$ cat src/rtl/aes_stream_pkg.sv
// Shared types and helpers for the 32-bit to 128-bit AES block packing path.
package aes_stream_pkg;

  localparam int AES_BLK_W     = 128;
  localparam int AXIS_IN_W     = 32;
  localparam int WORDS_PER_BLK = 4;

  typedef struct packed {
    logic [127:0] data;
    logic [15:0]  keep;
    logic         last;
  } aes_blk_t;

  // A full word is always legal; a contiguous MSB-first partial word only closes a frame.
  function automatic logic keep_legal(input logic [3:0] keep, input logic last);
    logic legal;
    case (keep)
      4'b1111:                            legal = 1'b1;
      4'b1110, 4'b1100, 4'b1000, 4'b0000: legal = last;
      default:                            legal = 1'b0;
    endcase
    return legal;
  endfunction

  function automatic logic [31:0] mask_word(input logic [31:0] data, input logic [3:0] keep);
    logic [31:0] masked;
    for (int j = 0; j < 4; j++) begin
      masked[8*j +: 8] = data[8*j +: 8] & {8{keep[j]}};
    end
    return masked;
  endfunction

endpackage

$ cat src/rtl/axis_reg_slice.sv
// One-entry registered stream stage; output payload holds steady while stalled.
module axis_reg_slice
  import aes_stream_pkg::*;
#(
  parameter type T = aes_blk_t
) (
  input  logic clk,
  input  logic rst_n,
  input  T     in_data,
  input  logic in_valid,
  output logic in_ready,
  output T     out_data,
  output logic out_valid,
  input  logic out_ready
);

  assign in_ready = !out_valid || out_ready;

  // Entry register: reload whenever the current entry leaves (or is absent).
  always_ff @(posedge clk or negedge rst_n) begin
    if (!rst_n) begin
      out_valid <= 1'b0;
      out_data  <= '0;
    end else if (in_valid && in_ready) begin
      out_valid <= 1'b1;
      out_data  <= in_data;
    end else if (out_ready) begin
      out_valid <= 1'b0;
    end else begin
      out_valid <= out_valid;
    end
  end

endmodule

$ cat src/rtl/axis_aes_block_packer.sv
// Packs a 32-bit AXI-Stream into zero-padded 128-bit AES blocks with byte masks,
// keeping frame ends aligned to block ends; also counts blocks and flags bad tkeep.
module axis_aes_block_packer
  import aes_stream_pkg::*;
#(
  parameter int CNT_W = 32
) (
  input  logic                 clk,
  input  logic                 rst_n,
  input  logic                 clear,
  input  logic [AXIS_IN_W-1:0] s_axis_tdata,
  input  logic [3:0]           s_axis_tkeep,
  input  logic                 s_axis_tvalid,
  input  logic                 s_axis_tlast,
  output logic                 s_axis_tready,
  output logic [AES_BLK_W-1:0] m_axis_tdata,
  output logic [15:0]          m_axis_tkeep,
  output logic                 m_axis_tvalid,
  output logic                 m_axis_tlast,
  input  logic                 m_axis_tready,
  output logic [CNT_W-1:0]     blk_count,
  output logic                 err_sticky
);

  logic [AES_BLK_W-1:0] acc_data, acc_data_nx;
  logic [15:0]          acc_keep, acc_keep_nx;
  logic                 acc_last, acc_last_nx;
  logic                 acc_full, acc_full_nx;
  logic [1:0]           idx, idx_nx;
  logic                 tready_r;

  logic [AXIS_IN_W-1:0] word_m;
  logic [6:0]           lane_sh;
  logic [AES_BLK_W-1:0] lane_data;
  logic [15:0]          lane_keep;
  logic                 accept, complete, bad_keep;
  aes_blk_t             merged, slot_in, slot_out;
  logic                 slot_valid, slot_ready;

  assign s_axis_tready = tready_r;

  // Merge the incoming word into its lane and decide where the accumulator goes next.
  always_comb begin
    word_m      = mask_word(s_axis_tdata, s_axis_tkeep);
    lane_sh     = {~idx, 5'd0};
    lane_data   = {{(AES_BLK_W-AXIS_IN_W){1'b0}}, word_m} << lane_sh;
    lane_keep   = {12'd0, s_axis_tkeep} << {~idx, 2'd0};
    accept      = s_axis_tvalid && tready_r;
    complete    = accept && ((idx == 2'(WORDS_PER_BLK - 1)) || s_axis_tlast);
    bad_keep    = accept && !keep_legal(s_axis_tkeep, s_axis_tlast);
    merged.data = acc_data | lane_data;
    merged.keep = acc_keep | lane_keep;
    merged.last = s_axis_tlast;

    // A held block has priority for the slot; tready is low while one is held.
    if (acc_full) begin
      slot_in    = '{data: acc_data, keep: acc_keep, last: acc_last};
      slot_valid = 1'b1;
    end else begin
      slot_in    = merged;
      slot_valid = complete;
    end

    acc_data_nx = acc_data;
    acc_keep_nx = acc_keep;
    acc_last_nx = acc_last;
    acc_full_nx = acc_full;
    idx_nx      = idx;
    if (complete) begin
      idx_nx = 2'd0;
      if (slot_ready) begin
        acc_data_nx = '0;
        acc_keep_nx = 16'd0;
        acc_last_nx = 1'b0;
      end else begin
        acc_data_nx = merged.data;
        acc_keep_nx = merged.keep;
        acc_last_nx = s_axis_tlast;
        acc_full_nx = 1'b1;
      end
    end else if (accept) begin
      acc_data_nx = merged.data;
      acc_keep_nx = merged.keep;
      idx_nx      = idx + 2'd1;
    end else if (acc_full && slot_ready) begin
      acc_data_nx = '0;
      acc_keep_nx = 16'd0;
      acc_last_nx = 1'b0;
      acc_full_nx = 1'b0;
    end else begin
      acc_full_nx = acc_full;
    end
  end

  // Accumulator state; tready mirrors !acc_full but only after the first edge out of reset.
  always_ff @(posedge clk or negedge rst_n) begin
    if (!rst_n) begin
      acc_data <= '0;
      acc_keep <= 16'd0;
      acc_last <= 1'b0;
      acc_full <= 1'b0;
      idx      <= 2'd0;
      tready_r <= 1'b0;
    end else begin
      acc_data <= acc_data_nx;
      acc_keep <= acc_keep_nx;
      acc_last <= acc_last_nx;
      acc_full <= acc_full_nx;
      idx      <= idx_nx;
      tready_r <= !acc_full_nx;
    end
  end

  // Status: clear takes precedence over a same-cycle handshake or bad beat.
  always_ff @(posedge clk or negedge rst_n) begin
    if (!rst_n) begin
      blk_count  <= '0;
      err_sticky <= 1'b0;
    end else if (clear) begin
      blk_count  <= '0;
      err_sticky <= 1'b0;
    end else begin
      blk_count  <= (m_axis_tvalid && m_axis_tready) ? blk_count + CNT_W'(1) : blk_count;
      err_sticky <= err_sticky | bad_keep;
    end
  end

  axis_reg_slice #(.T(aes_blk_t)) u_slot (
    .clk       (clk),
    .rst_n     (rst_n),
    .in_data   (slot_in),
    .in_valid  (slot_valid),
    .in_ready  (slot_ready),
    .out_data  (slot_out),
    .out_valid (m_axis_tvalid),
    .out_ready (m_axis_tready)
  );

  assign m_axis_tdata = slot_out.data;
  assign m_axis_tkeep = slot_out.keep;
  assign m_axis_tlast = slot_out.last;

endmodule

$ cat config.mk
export PLATFORM = ihp-sg13g2
export DESIGN_NAME = axis_aes_block_packer
export DESIGN_NICKNAME = d
export VERILOG_FILES = /design/src/rtl/aes_stream_pkg.sv /design/src/rtl/axis_reg_slice.sv /design/src/rtl/axis_aes_block_packer.sv
export SDC_FILE = /design/constraint.sdc
export NUM_CORES = 1
export LEC_CHECK = 0
export ABC_AREA = 0
export ABC_CLOCK_PERIOD_IN_PS = 2500
export BUFFER_PORTS_ARGS = -buffer_cell sg13g2_buf_2
export CORE_MARGIN = 25
export CORE_UTILIZATION = 57
export DETAILED_ROUTE_END_ITERATION = 12
export PLACE_DENSITY = 0.82
export SYNTH_ARGS = -nofsm -noshare
export SYNTH_HDL_FRONTEND = slang
export SYNTH_SLANG_ARGS = --single-unit
$ cat constraint.sdc
create_clock -name clk -period 2.5 [get_ports clk]
set_clock_uncertainty 0.15 [all_clocks]
set_input_delay 0.125 -clock clk [delete_from_list [all_inputs] [get_ports clk]]
set_output_delay 0.125 -clock clk [all_outputs]
set_load 0.05 [all_outputs]
* Yosys cells after proc, flatten, opt, wreduce, memory -nomap -nowiden
Cells that the tools add are included.
** Cells by class
- Eq/ne operators :: 6
- Multiplexer cells :: 26
- Shifts and indexed selects :: 2
- Bitwise logic cells :: 8
- Reductions and logical operators :: 19
- Add/sub/neg operators :: 2
** Operators with widths (count)
- 2-to-1 mux 128 bit :: 4
- 2-to-1 mux 145 bit :: 1
- OR 128 bit :: 1
- left shift 32 x 7 -> 128 bit :: 1
- 2-to-1 mux 16 bit :: 4
- 2-to-1 mux 32 bit :: 2
- adder 32 x 1 -> 32 bit (second input constant) :: 1
- bitwise AND 8 bit :: 4
- == test 4 bit (second input constant) :: 4
- OR 16 bit :: 1
- left shift 4 x 4 -> 16 bit :: 1
- 2-to-1 mux 1 bit :: 12
- nonzero test 2 bit :: 4
- logical AND 1 bit :: 6
- logical NOT 4 bit :: 1
- 2-to-1 mux 2 bit :: 2
- OR reduction 4 bit :: 1
- logical NOT 1 bit :: 3
- nonzero test 3 bit :: 1
- adder 2 x 1 -> 2 bit (second input constant) :: 1
- == test 2 bit (second input constant) :: 1
- logical OR 1 bit :: 2
- != test 2 x 1 -> 1 bit (second input constant) :: 1
- inverter 2 bit :: 1
- 3 further kinds :: 3
** Word-level totals
- Word-level logic and storage cells :: 75
- Output and inout port bits :: 180
- Input port bits :: 42
- Flip-flop bits (word level) :: 328

* Logic depth before layout (Yosys ltp)
Gate-level depths: netlist of run 1.
- Word-level depth :: 7
- Mapped depth :: 8
- Gate-level depth less buffers :: 4

* Hierarchy
A second synthesis of run 1 with hierarchy kept.
** Second synthesis, totals
- Cells, all modules :: 1221
- Area, all modules :: 26423.1 sq um
** By module, submodules not included
- axis_aes_block_packer :: instances 1, area each 16097.3 sq um, sequential area each 8916.0 sq um, cells each 911
- axis_reg_slice :: instances 1, area each 10325.8 sq um, sequential area each 7152.4 sq um, cells each 310

* Least setup slack after synthesis of run 1
Ideal clock, no wire load.
- Path kind :: reg-to-reg
- Start :: register u_slot.out_valid
- End :: register blk_count[16]
- Path slack :: 0.924 ns
- Data arrival time :: 1.304 ns
- Library setup time :: 0.122 ns
- Required time :: 2.228 ns
- Clock period less this slack :: 1.576 ns
- Cell stages (with the launch flop) :: 9
- Path buffers :: 4
- Cell sequence :: dfrbpq_1 > buf_8 > nand4_1 > buf_4 > or4_1 > buf_8 > buf_16 > nor4_2 > mux2_1
** Between the ends
- Cells in the longest elaborated chain, start to end :: 2
** Ends and longest elaborated chain
- start, declared :: line axis_reg_slice.sv:13 : output logic out_valid,
- start signal, assigned :: line axis_reg_slice.sv:30 : out_valid <= out_valid;
- logical AND 1 bit :: line axis_aes_block_packer.sv:123 : blk_count <= (m_axis_tvalid && m_axis_tready) ? blk_count + CNT_W'(1) : blk_count;
- nonzero test 2 bit (no line)
- end signal, assigned :: line axis_aes_block_packer.sv:123
- end, declared :: line axis_aes_block_packer.sv:21 : output logic [CNT_W-1:0] blk_count,
Every way passes these cells.
A chain may end at the register's enable or synchronous reset.

* Worst setup path in the final report of run 1
- Start :: register idx[0]
- End :: register u_slot.out_data[82] (netlist bit)
** Between the ends
- Cells in the longest elaborated chain, start to end :: 5
- Elaborated cells on any way between the ends :: 9
- Those cells by class :: 1 x eq/ne; 1 x shift; 2 x mux; 2 x bitwise; 3 x reduce/logical
** Ends and longest elaborated chain
- start, declared :: line axis_aes_block_packer.sv:29 : logic [1:0] idx, idx_nx;
- start signal, assigned :: line axis_aes_block_packer.sv:109 : idx <= idx_nx;
- parallel branches: the longest is 5 deep, another holds 2-to-1 mux 145 bit
- end signal, assigned :: line axis_reg_slice.sv:26 : out_data <= in_data;
- end, declared :: line axis_reg_slice.sv:12 : output T out_data,
Parallel ways; which one is timed is not known.

==> results of run 1 <==
==> per-layer routing <==
metal   track usage [%]  up-vias
Metal4           0.0940        9
Metal2             26.3     5551
Metal5                0        -
Metal1                -     5887
Metal3             15.8      323
==> worst max-delay path: cells and delay by family (launching register included) <==
| kind | cells | cell delay (ps) |
|---|---|---|
| flops | 1 | 260 |
| mux | 1 | 100 |
| buf+inv | 1 | 200 |
| compound gates | 1 | 240 |
| simple gates | 2 | 780 |
==> sequential cells by signal, summed over array words and instances, names as in the netlist <==
register and flops:
err_sticky 1, acc_last 1, idx 2, u_slot.out_data 145
acc_keep 16, u_slot.out_valid 1, blk_count 32, acc_data 128
s_axis_tready 1, acc_full 1
==> how the worst min path moves through the flow <==
stage,cells after the start,from,slack [ps],endpoint
after detailed placement,2,err_sticky$_DFF_PN0_,130,err_sticky$_DFF_PN0_
after global routing,5,s_axis_tkeep[1],50,err_sticky$_DFF_PN0_
after CTS,5,s_axis_tkeep[1],30,err_sticky$_DFF_PN0_
after global placement,2,acc_data[32]$_DFFE_PN0P_,130,acc_data[32]$_DFFE_PN0P_
after floorplan,0,rst_n,70,acc_data[0]$_DFFE_PN0P_
final,5,s_axis_tkeep[1],50,err_sticky$_DFF_PN0_
==> area by class of cell <==
| class | instances | area share [%] |
|---|---|---|
| sequential | 328 | 48.9 |
| clock buffer | 57 | 7.27 |
| inverter | 158 | 2.62 |
| multi-input combinational | 784 | 28.9 |
| timing repair buffer | 452 | 12.4 |
==> stage by stage <==
step                      utilization (%)  hold slack, ps
final                                67.9            53.4
after global routing                 67.9            51.4
after CTS                            67.9            29.4
after detailed placement             61.6             126
after global placement               61.6             126
after floorplan                         -            72.0
==> placed cells by master, fill, tap and decap left out <==
cell type	synthesis	final
a21o_1	129	129
a21oi_1	150	150
a221oi_1	2	2
a22oi_1	1	1
and2_1	5	5
and3_1	1	1
and4_1	3	3
buf_1	57	176
buf_16	1	48
buf_2	48	235
buf_8	12	9
dfrbpq_1	328	328
dlygate4sd3_1	0	41
inv_1	158	158
mux2_1	165	165
nand2_1	14	14
nand2_2	1	1
nand2b_1	11	11
nand3_1	26	26
nand4_1	136	136
nor2_1	58	58
nor2b_1	15	15
nor3_1	4	4
nor3_2	12	12
nor4_1	5	5
nor4_2	7	7
o21ai_1	19	19
or2_1	5	5
or3_1	4	4
or4_1	1	1
xnor2_1	6	6
xor2_1	4	4
==> power breakdown <==
group | switching (uW) | total (uW) | internal (uW)
logic | 2910 | 4510 | 1590
clock network | 1520 | 4560 | 3040
registers | 480 | 9410 | 8930
total | 4920 | 18500 | 13600
==> what timing repair did <==
action | 4_1_cts | 5_1_grt
hold buffers | 41 | 0
endpoints found under the hold margin | 177 | 0
gates resized for setup | 0 | 0
==> cells by family after synthesis <==
| family | after synthesis | share of synthesized area (%) |
|---|---|---|
| AOI/OAI and AO/OA | 301 | 11.5 |
| xor gates and xnor gates | 10 | 0.519 |
| buffers and inverters | 302 | 8.63 |
| DFF | 328 | 57.4 |
| muxes | 165 | 10.7 |
| and+or+nand+nor | 308 | 11.2 |
==> synth_stat cells (6+ instances only) <==
library cell and instances:
dfrbpq_1 328, mux2_1 165, inv_1 158, a21oi_1 150
nand4_1 136, a21o_1 129, nor2_1 58, buf_1 57
buf_2 48, buf_4 26, nand3_1 26, o21ai_1 19
nor2b_1 15, nand2_1 14, buf_8 12, nor3_2 12
nand2b_1 11, nor4_2 7, xnor2_1 6
==> flow_summary.ini, run 1 <==
[grt]
grt_max_degree = 9
antenna_found_initial = 0
track_usage_pct = 10.3
grt_pass1_vias = 12026
overflow = 0
grt_pass1_wl_mm = 89.1

[setup_path]
rrSetupSlack_ps = 650
crit_end = u_slot.out_data[82]$_DFFE_PN0P_
slowest_stage = nor2_1
cp_slowest_stage_delay_ps = 490
cp-end-kind = register
cp_max_fo = 8
rr_startpoint = idx[0]$_DFFE_PN0P_
rr_worst_depth = 5
worstPathCellList = buf_1, nand2b_1, nor2_1, a21o_1, mux2_1
worst-setup-path-type = register to register
cp.required_ps = 2550
timing.rr.end = u_slot.out_data[82]$_DFFE_PN0P_
crit_start = idx[0]$_DFFE_PN0P_
arrival_ps = 1900
worstSetupStartpointType = register

[logic_synthesis]
yosys.area.top_type = dfrbpq_1
synth_cell_types = 32
avgSynthCellArea_sq_um = 19.8
synth_seq_cells = 328
yosys_warnings = 1
syn_nets = 1456
syn_inst = 1414
synth_top_area_share_pct = 57.4
synth_area_sq_um = 28000
seq_area_frac_synth_pct = 57.4
synthTopCellsByArea = dfrbpq_1, mux2_1, a21o_1, nand4_1, a21oi_1
synth_flop_cell = dfrbpq_1

[sta]
min_period_ps = 1850
period_share_pct = 74.1
worst_pin_slew_ps = 589
rsz0062_at_grt = no
drv_fanout = 0
setup_ws_ps = 648
relSlewSlack_pct = 76.5
fmax_ghz = 0.540
maxSlewViolCount = 0
finalHoldViolCount = 0
fin_tns_setup_ps = 0
setup_viol = 0

[finish]
antennaDiodeCount = 0
fin_cells = 1779
final-seq-area_sq_um = 16100
fin_area_sq_um = 32900
fill_cells = 2090
syn2layout_area_growth_pct = 17.6
drive_above_1_share_pct = 17.5
multiInputGateArea_sq_um = 9490
final_nets = 1816

[placed_design]
dp.cells = 1681
io_buffers = 221
dp_slack_ps = 679
dp_hpwl_mm = 43.6
place.gp.congestion = 0.538
placed_cell_area_sq_um = 29800

[cts]
root_buffer = buf_8
clkLatencyLatePin_ps = 320
cts_max_level = 3
cts_setup_buffers = 0
cts_tree = done
clk_pin_slew_worst_paths_ps = 30
cts_buffer_depth = 3
numCtsBuffers = 50
cts.sinks = 328

[route]
top_layer = Metal5
wl_metal4_mm = 1.78
wl_metal3_mm = 25.6
post-route-drc-count = 0
drtAntennaViolNets = 0
wl_metal2_mm = 31.1
vias_per_cell = 6.62
wl_per_cell_microns = 32.9
drtIter0Drc = 881
firstDrtPassIters = 6
num_vias = 11770
drt-total-wl_mm = 58.5

[power_and_ir_drop]
power_uw = 18500
peakVddDrop_mv = 8.52
power_density_nw_per_um2 = 562
p_leak_uw = 1.22

[status]
status = completed

[worst_hold_path]
hp-class = input port to register

[floorplanning]
die_height_microns = 272
start_util_pct = 57.8
taps = 0
die_area_sq_um = 73700
rows = 58
pin_count = 222
die_w_microns = 272
core_sq_um = 48400

[flow_run]
maxCapViolations = 0
Power figures use the tool's default switching activity.
==> run 2: changes to the inputs <==
--- a/config.mk
+++ b/config.mk
@@ -6,12 +6,12 @@
 export NUM_CORES = 1
 export LEC_CHECK = 0
 export ABC_AREA = 0
-export ABC_CLOCK_PERIOD_IN_PS = 2500
+export ABC_CLOCK_PERIOD_IN_PS = 1600
 export BUFFER_PORTS_ARGS = -buffer_cell sg13g2_buf_2
 export CORE_MARGIN = 25
-export CORE_UTILIZATION = 57
+export CORE_UTILIZATION = 52
 export DETAILED_ROUTE_END_ITERATION = 12
-export PLACE_DENSITY = 0.82
+export PLACE_DENSITY = 0.78
 export SYNTH_ARGS = -nofsm -noshare
 export SYNTH_HDL_FRONTEND = slang
 export SYNTH_SLANG_ARGS = --single-unit
==> constraint.sdc (replaced) <==
create_clock -name clk -period 1.6 [get_ports clk]
set_clock_uncertainty 0.15 [all_clocks]
set_input_delay 0.08 -clock clk [delete_from_list [all_inputs] [get_ports clk]]
set_output_delay 0.08 -clock clk [all_outputs]
set_load 0.05 [all_outputs]
==> flow_summary.ini, run 2 (same netlist as run 1, synthesis figures left out) <==
[floorplanning]
pin_count = 222
die_w_microns = 282
die_height_microns = 282
die_area_sq_um = 79500
core_sq_um = 52500
taps = 0
start_util_pct = 53.3
rows = 60

[finish]
largest_reg_flops = 145
drive_above_1_share_pct = 20.5
final_util_pct = 64.4
final_cell_mix = dfrbpq_1, buf_2, buf_1, mux2_1, inv_1
syn2layout_area_growth_pct = 20.8
top_register = u_slot.out_data
final_nets = 1877
antennaDiodeCount = 0
final_common_cell = dfrbpq_1
largestRegisters = u_slot.out_data x145, acc_data x128, blk_count x32

[route]
drtAntennaViolNets = 0
num_vias = 11964
drt-total-wl_mm = 60.3
post-route-drc-count = 0
vias_per_cell = 6.50
wl_per_cell_microns = 32.8
firstDrtPassIters = 4
drtIter0Drc = 703

[sta]
rsz0062_at_grt = no
drv_fanout = 0
setup_viol = 0
fin_tns_setup_ps = 0
period_share_pct = 97.1
fmax_ghz = 0.644
worst_pin_slew_ps = 341
min_period_ps = 1550
maxSlewViolCount = 0
relSlewSlack_pct = 86.4
finalHoldViolCount = 0

[cts]
clkLatencyLatePin_ps = 320
cts_max_level = 3
root_buffer = buf_8
cts_buffer_depth = 3
cts.sinks = 328
numCtsBuffers = 50
clk_pin_slew_worst_paths_ps = 30
cts_tree = done

[placed_design]
place.gp.congestion = 0.545
io_buffers = 221
dp_hpwl_mm = 44.9

[setup_path]
arrival_ps = 1600
cp-end-kind = register
cp.required_ps = 1650
worst-setup-path-type = input port to register
worstSetupStartpointType = input port
cp_max_fo = 4

[grt]
antenna_found_initial = 0
track_usage_pct = 9.70
grt_max_degree = 9
overflow = 0
grt_pass1_wl_mm = 92.0
grt_pass1_vias = 12540

[power_and_ir_drop]
p_leak_uw = 1.43
power_uw = 29300
peakVddDrop_mv = 7.44
power_density_nw_per_um2 = 866

[status]
status = completed

[worst_hold_path]
hp-class = register to register

[flow_run]
maxCapViolations = 0
==> run 2: cell count changes in the layout (fill, tap and decap cells not counted) <==
cell / before / now
buf_2: 235 / 266
buf_8: 9 / 28
buf_4: 0 / 7
nand2b_1: 11 / 8
nand2b_2: 0 / 3
and2_1: 5 / 3
and2_2: 0 / 2
buf_1: 176 / 178
dlygate4sd3_1: 41 / 43
nor2b_1: 15 / 13
nor2b_2: 0 / 2
nor2_1: 58 / 57
nor2_2: 0 / 1
==> run 2: cell type report <==
class,count,area [sq um]
fillers,2415,18700
flip-flops and latches,328,16100
multi-input cells,784,9520
repair buffers,513,4960
clock buffers,57,2390
inverters,158,860
==> run 2: path summary, 6_finish.rpt <==
kind                                     startpoint                         endpoint  slack [ps]  cells after the start
setup / recovery                      s_axis_tvalid             acc_last$_DFFE_PN0P_          50                      8
hold / removal             acc_keep[14]$_DFFE_PN0P_         acc_keep[14]$_DFFE_PN0P_         130                      2
setup reg to reg            s_axis_tready$_DFF_PN0_             acc_last$_DFFE_PN0P_          70                      6
hold reg to reg            acc_keep[14]$_DFFE_PN0P_         acc_keep[14]$_DFFE_PN0P_         130                      2
max in group asynchronous                     rst_n        acc_data[121]$_DFFE_PN0P_         460                      4
min in group asynchronous                     rst_n  u_slot.out_data[63]$_DFFE_PN0P_         380                      3
==> run 2: metal layers <==
metal,up-vias,track usage [%],wire length [microns]
Metal1,6004,-,-
Metal2,5668,24.5,32400
Metal3,290,15.1,26300
Metal4,2,0.143,1610
Metal5,-,0,9
==> run 2: critical path, cell delays in order <==
cell	delay (ps)
dlygate4sd3_1	370
buf_2	90
nand2_1	100
and2_1	110
a21oi_1	50
dlygate4sd3_1	380
o21ai_1	50
dlygate4sd3_1	380
==> run 2: repair_timing <==
action / CTS / global route
pin swaps: 0 / 1
setup endpoints to repair: 8 / 37
cloned: 0 / 0
hold buffers: 43 / 0
resized for setup: 2 / 9
hold endpoints to repair: 280 / 0
setup buffers: 0 / 4
==> run 2: power by group <==
part           switching (uW)  internal, uW
clock network            2430          4740
registers                 732         14000
logic                    4640          2770
==> run 2: metrics by stage <==
step                      hold WS (ps)  worst slack, ps  cells  instance area [sq um]
after global routing               150             6.26   1840                  33800
after global placement             125              124   1735                  30600
after detailed placement           126            -20.5   1736                  30600
final                              134             46.3   1840                  33800
after CTS                          134             38.1   1836                  33700
after floorplan                   27.0             23.8   1414                  28000
==> run 3: changes to the inputs <==
--- a/config.mk
+++ b/config.mk
@@ -8,8 +8,10 @@
 export ABC_AREA = 0
 export ABC_CLOCK_PERIOD_IN_PS = 1600
 export BUFFER_PORTS_ARGS = -buffer_cell sg13g2_buf_2
+export CORE_ASPECT_RATIO = 0.7
 export CORE_MARGIN = 25
 export CORE_UTILIZATION = 52
+export CTS_CLUSTER_DIAMETER = 80
 export DETAILED_ROUTE_END_ITERATION = 12
 export PLACE_DENSITY = 0.78
 export SYNTH_ARGS = -nofsm -noshare
==> flow_summary.ini, run 3 (same netlist as run 1, synthesis figures left out) <==
[sta]
finalHoldViolCount = 0
period_share_pct = 97.4
drv_fanout = 0
min_period_ps = 1560
setup_ws_ps = 41.0
relSlewSlack_pct = 86.0
worst_pin_slew_ps = 350
fmax_ghz = 0.641
fin_tns_setup_ps = 0
maxSlewViolCount = 0
setup_viol = 0

[worst_hold_path]
hp-class = register to register
hold_depth = 2

[setup_path]
rr_startpoint = u_slot.out_valid$_DFFE_PN0P_
cp-end-kind = register
worst-setup-path-type = register to register
worstSetupStartpointType = register
rr_worst_depth = 7
arrival_ps = 1610
crit_start = u_slot.out_valid$_DFFE_PN0P_
timing.rr.end = blk_count[14]$_DFFE_PN0P_
cp.required_ps = 1660
crit_end = blk_count[14]$_DFFE_PN0P_
cp_max_fo = 8
rrSetupSlack_ps = 40

[finish]
largest_reg_flops = 145
final_common_cell = dfrbpq_1
final_nets = 1899
top_register = u_slot.out_data
fin_area_sq_um = 33900
syn2layout_area_growth_pct = 21.2
fill_cells = 2408
antennaDiodeCount = 0
drive_above_1_share_pct = 21.1
final_cell_mix = dfrbpq_1, buf_2, buf_1, mux2_1, inv_1
fin_cells = 1862
largestRegisters = u_slot.out_data x145, acc_data x128, blk_count x32

[floorplanning]
die_area_sq_um = 79900
taps = 0
die_height_microns = 244
start_util_pct = 53.5
pin_count = 222
die_w_microns = 327
rows = 50
core_sq_um = 52300

[route]
vias_per_cell = 6.40
num_vias = 11926
post-route-drc-count = 0
drtIter0Drc = 767
wl_per_cell_microns = 32.1
firstDrtPassIters = 5
drt-total-wl_mm = 59.8
drtAntennaViolNets = 0

[power_and_ir_drop]
clkPwrFrac_pct = 24.5
power_density_nw_per_um2 = 863
switching_share_pct = 26.6
combPwrFrac_pct = 25.3
power_switching_uw = 7770
p_seq_share_pct = 50.3
peakVddDrop_mv = 18.0
p_leak_uw = 1.41
p_int_uw = 21500

[placed_design]
placed_cell_area_sq_um = 30600
dp_hpwl_mm = 45.2
io_buffers = 221
dp_slack_ps = -244
place.gp.congestion = 0.541
dp.cells = 1760

[cts]
numCtsBuffers = 50
cts_max_level = 3
clkLatencyLatePin_ps = 320
root_buffer = buf_8
cts_buffer_depth = 3
clk_pin_slew_worst_paths_ps = 30
cts.sinks = 328
cts_tree = done

[grt]
grt_max_degree = 9
antenna_found_initial = 0
track_usage_pct = 9.63
grt_pass1_vias = 12709
overflow = 0
grt_pass1_wl_mm = 91.2

[flow_run]
maxCapViolations = 0

[status]
status = completed
[run 3: cell count changes in the layout (fill, tap and decap cells not counted), sizes merged]
cell | previous run | this run
buf | 527 | 550
dlygate4sd3 | 43 | 42
[run 3: per-stage QoR]
stage	utilization, %	hold WS [ps]	total power [uW]
detailed placement	58.5	129	22000
finish	64.9	138	29200
global placement	58.5	124	21900
CTS	64.5	138	29300
floorplan	-	27.0	19600
global route	64.9	149	30200
[run 3: power groups by stage]
stage / sequential (uW) / clock [uW] / combinational (uW)
3_5_place_dp: 14800 / 0 / 7230
4_1_cts: 14700 / 7190 / 7350
5_1_grt: 14900 / 7490 / 7890
6_report: 14700 / 7160 / 7380
3_3_place_gp: 14800 / 0 / 7110
2_1_floorplan: 16700 / 0 / 2920
[run 3: worst min path at each step]
stage | from | end | slack [ps]
after detailed placement | acc_data[106]$_DFFE_PN0P_ | acc_data[106]$_DFFE_PN0P_ | 130
final | acc_data[28]$_DFFE_PN0P_ | acc_data[28]$_DFFE_PN0P_ | 140
after floorplan | rst_n | acc_data[0]$_DFFE_PN0P_ | 30
after global placement | acc_data[72]$_DFFE_PN0P_ | acc_data[72]$_DFFE_PN0P_ | 120
after global routing | acc_data[103]$_DFFE_PN0P_ | acc_data[103]$_DFFE_PN0P_ | 150
after CTS | acc_data[1]$_DFFE_PN0P_ | acc_data[1]$_DFFE_PN0P_ | 140
[run 3: layout make-up]
class / count / area, sq um / share of cell area, %
multi-input cells: 784 / 9540 / 28.1
repair buffers: 535 / 5030 / 14.9
inverters: 158 / 860 / 2.54
flip-flops and latches: 328 / 16100 / 47.4
clock buffers: 57 / 2390 / 7.05
[run 3: critical path: stages, from the launching register on]
cell and delay [ps]:
dfrbpq_1 180, buf_2 110, nand4_1 140, or4_1 270
buf_4 110, buf_4 110, nor4_2 170, mux2_1 190
[run 3: what timing repair did]
| action | CTS | global route |
|---|---|---|
| gates cloned | 0 | 0 |
| setup endpoints to repair | 205 | 227 |
| gates resized for setup | 10 | 48 |
| setup buffers | 1 | 3 |
| endpoints found under the hold margin | 286 | 0 |
| hold buffers | 42 | 0 |
| pin swaps | 1 | 5 |
[run 3: routing by layer]
layer	wire, microns	vias to the layer above	part of all wire (%)	global-route usage [%]
Metal4	1710	2	2.9	0.0919
Metal1	-	6042	-	-
Metal3	27400	281	46	15.7
Metal5	13	-	0.022	0
Metal2	30700	5601	51	23.5
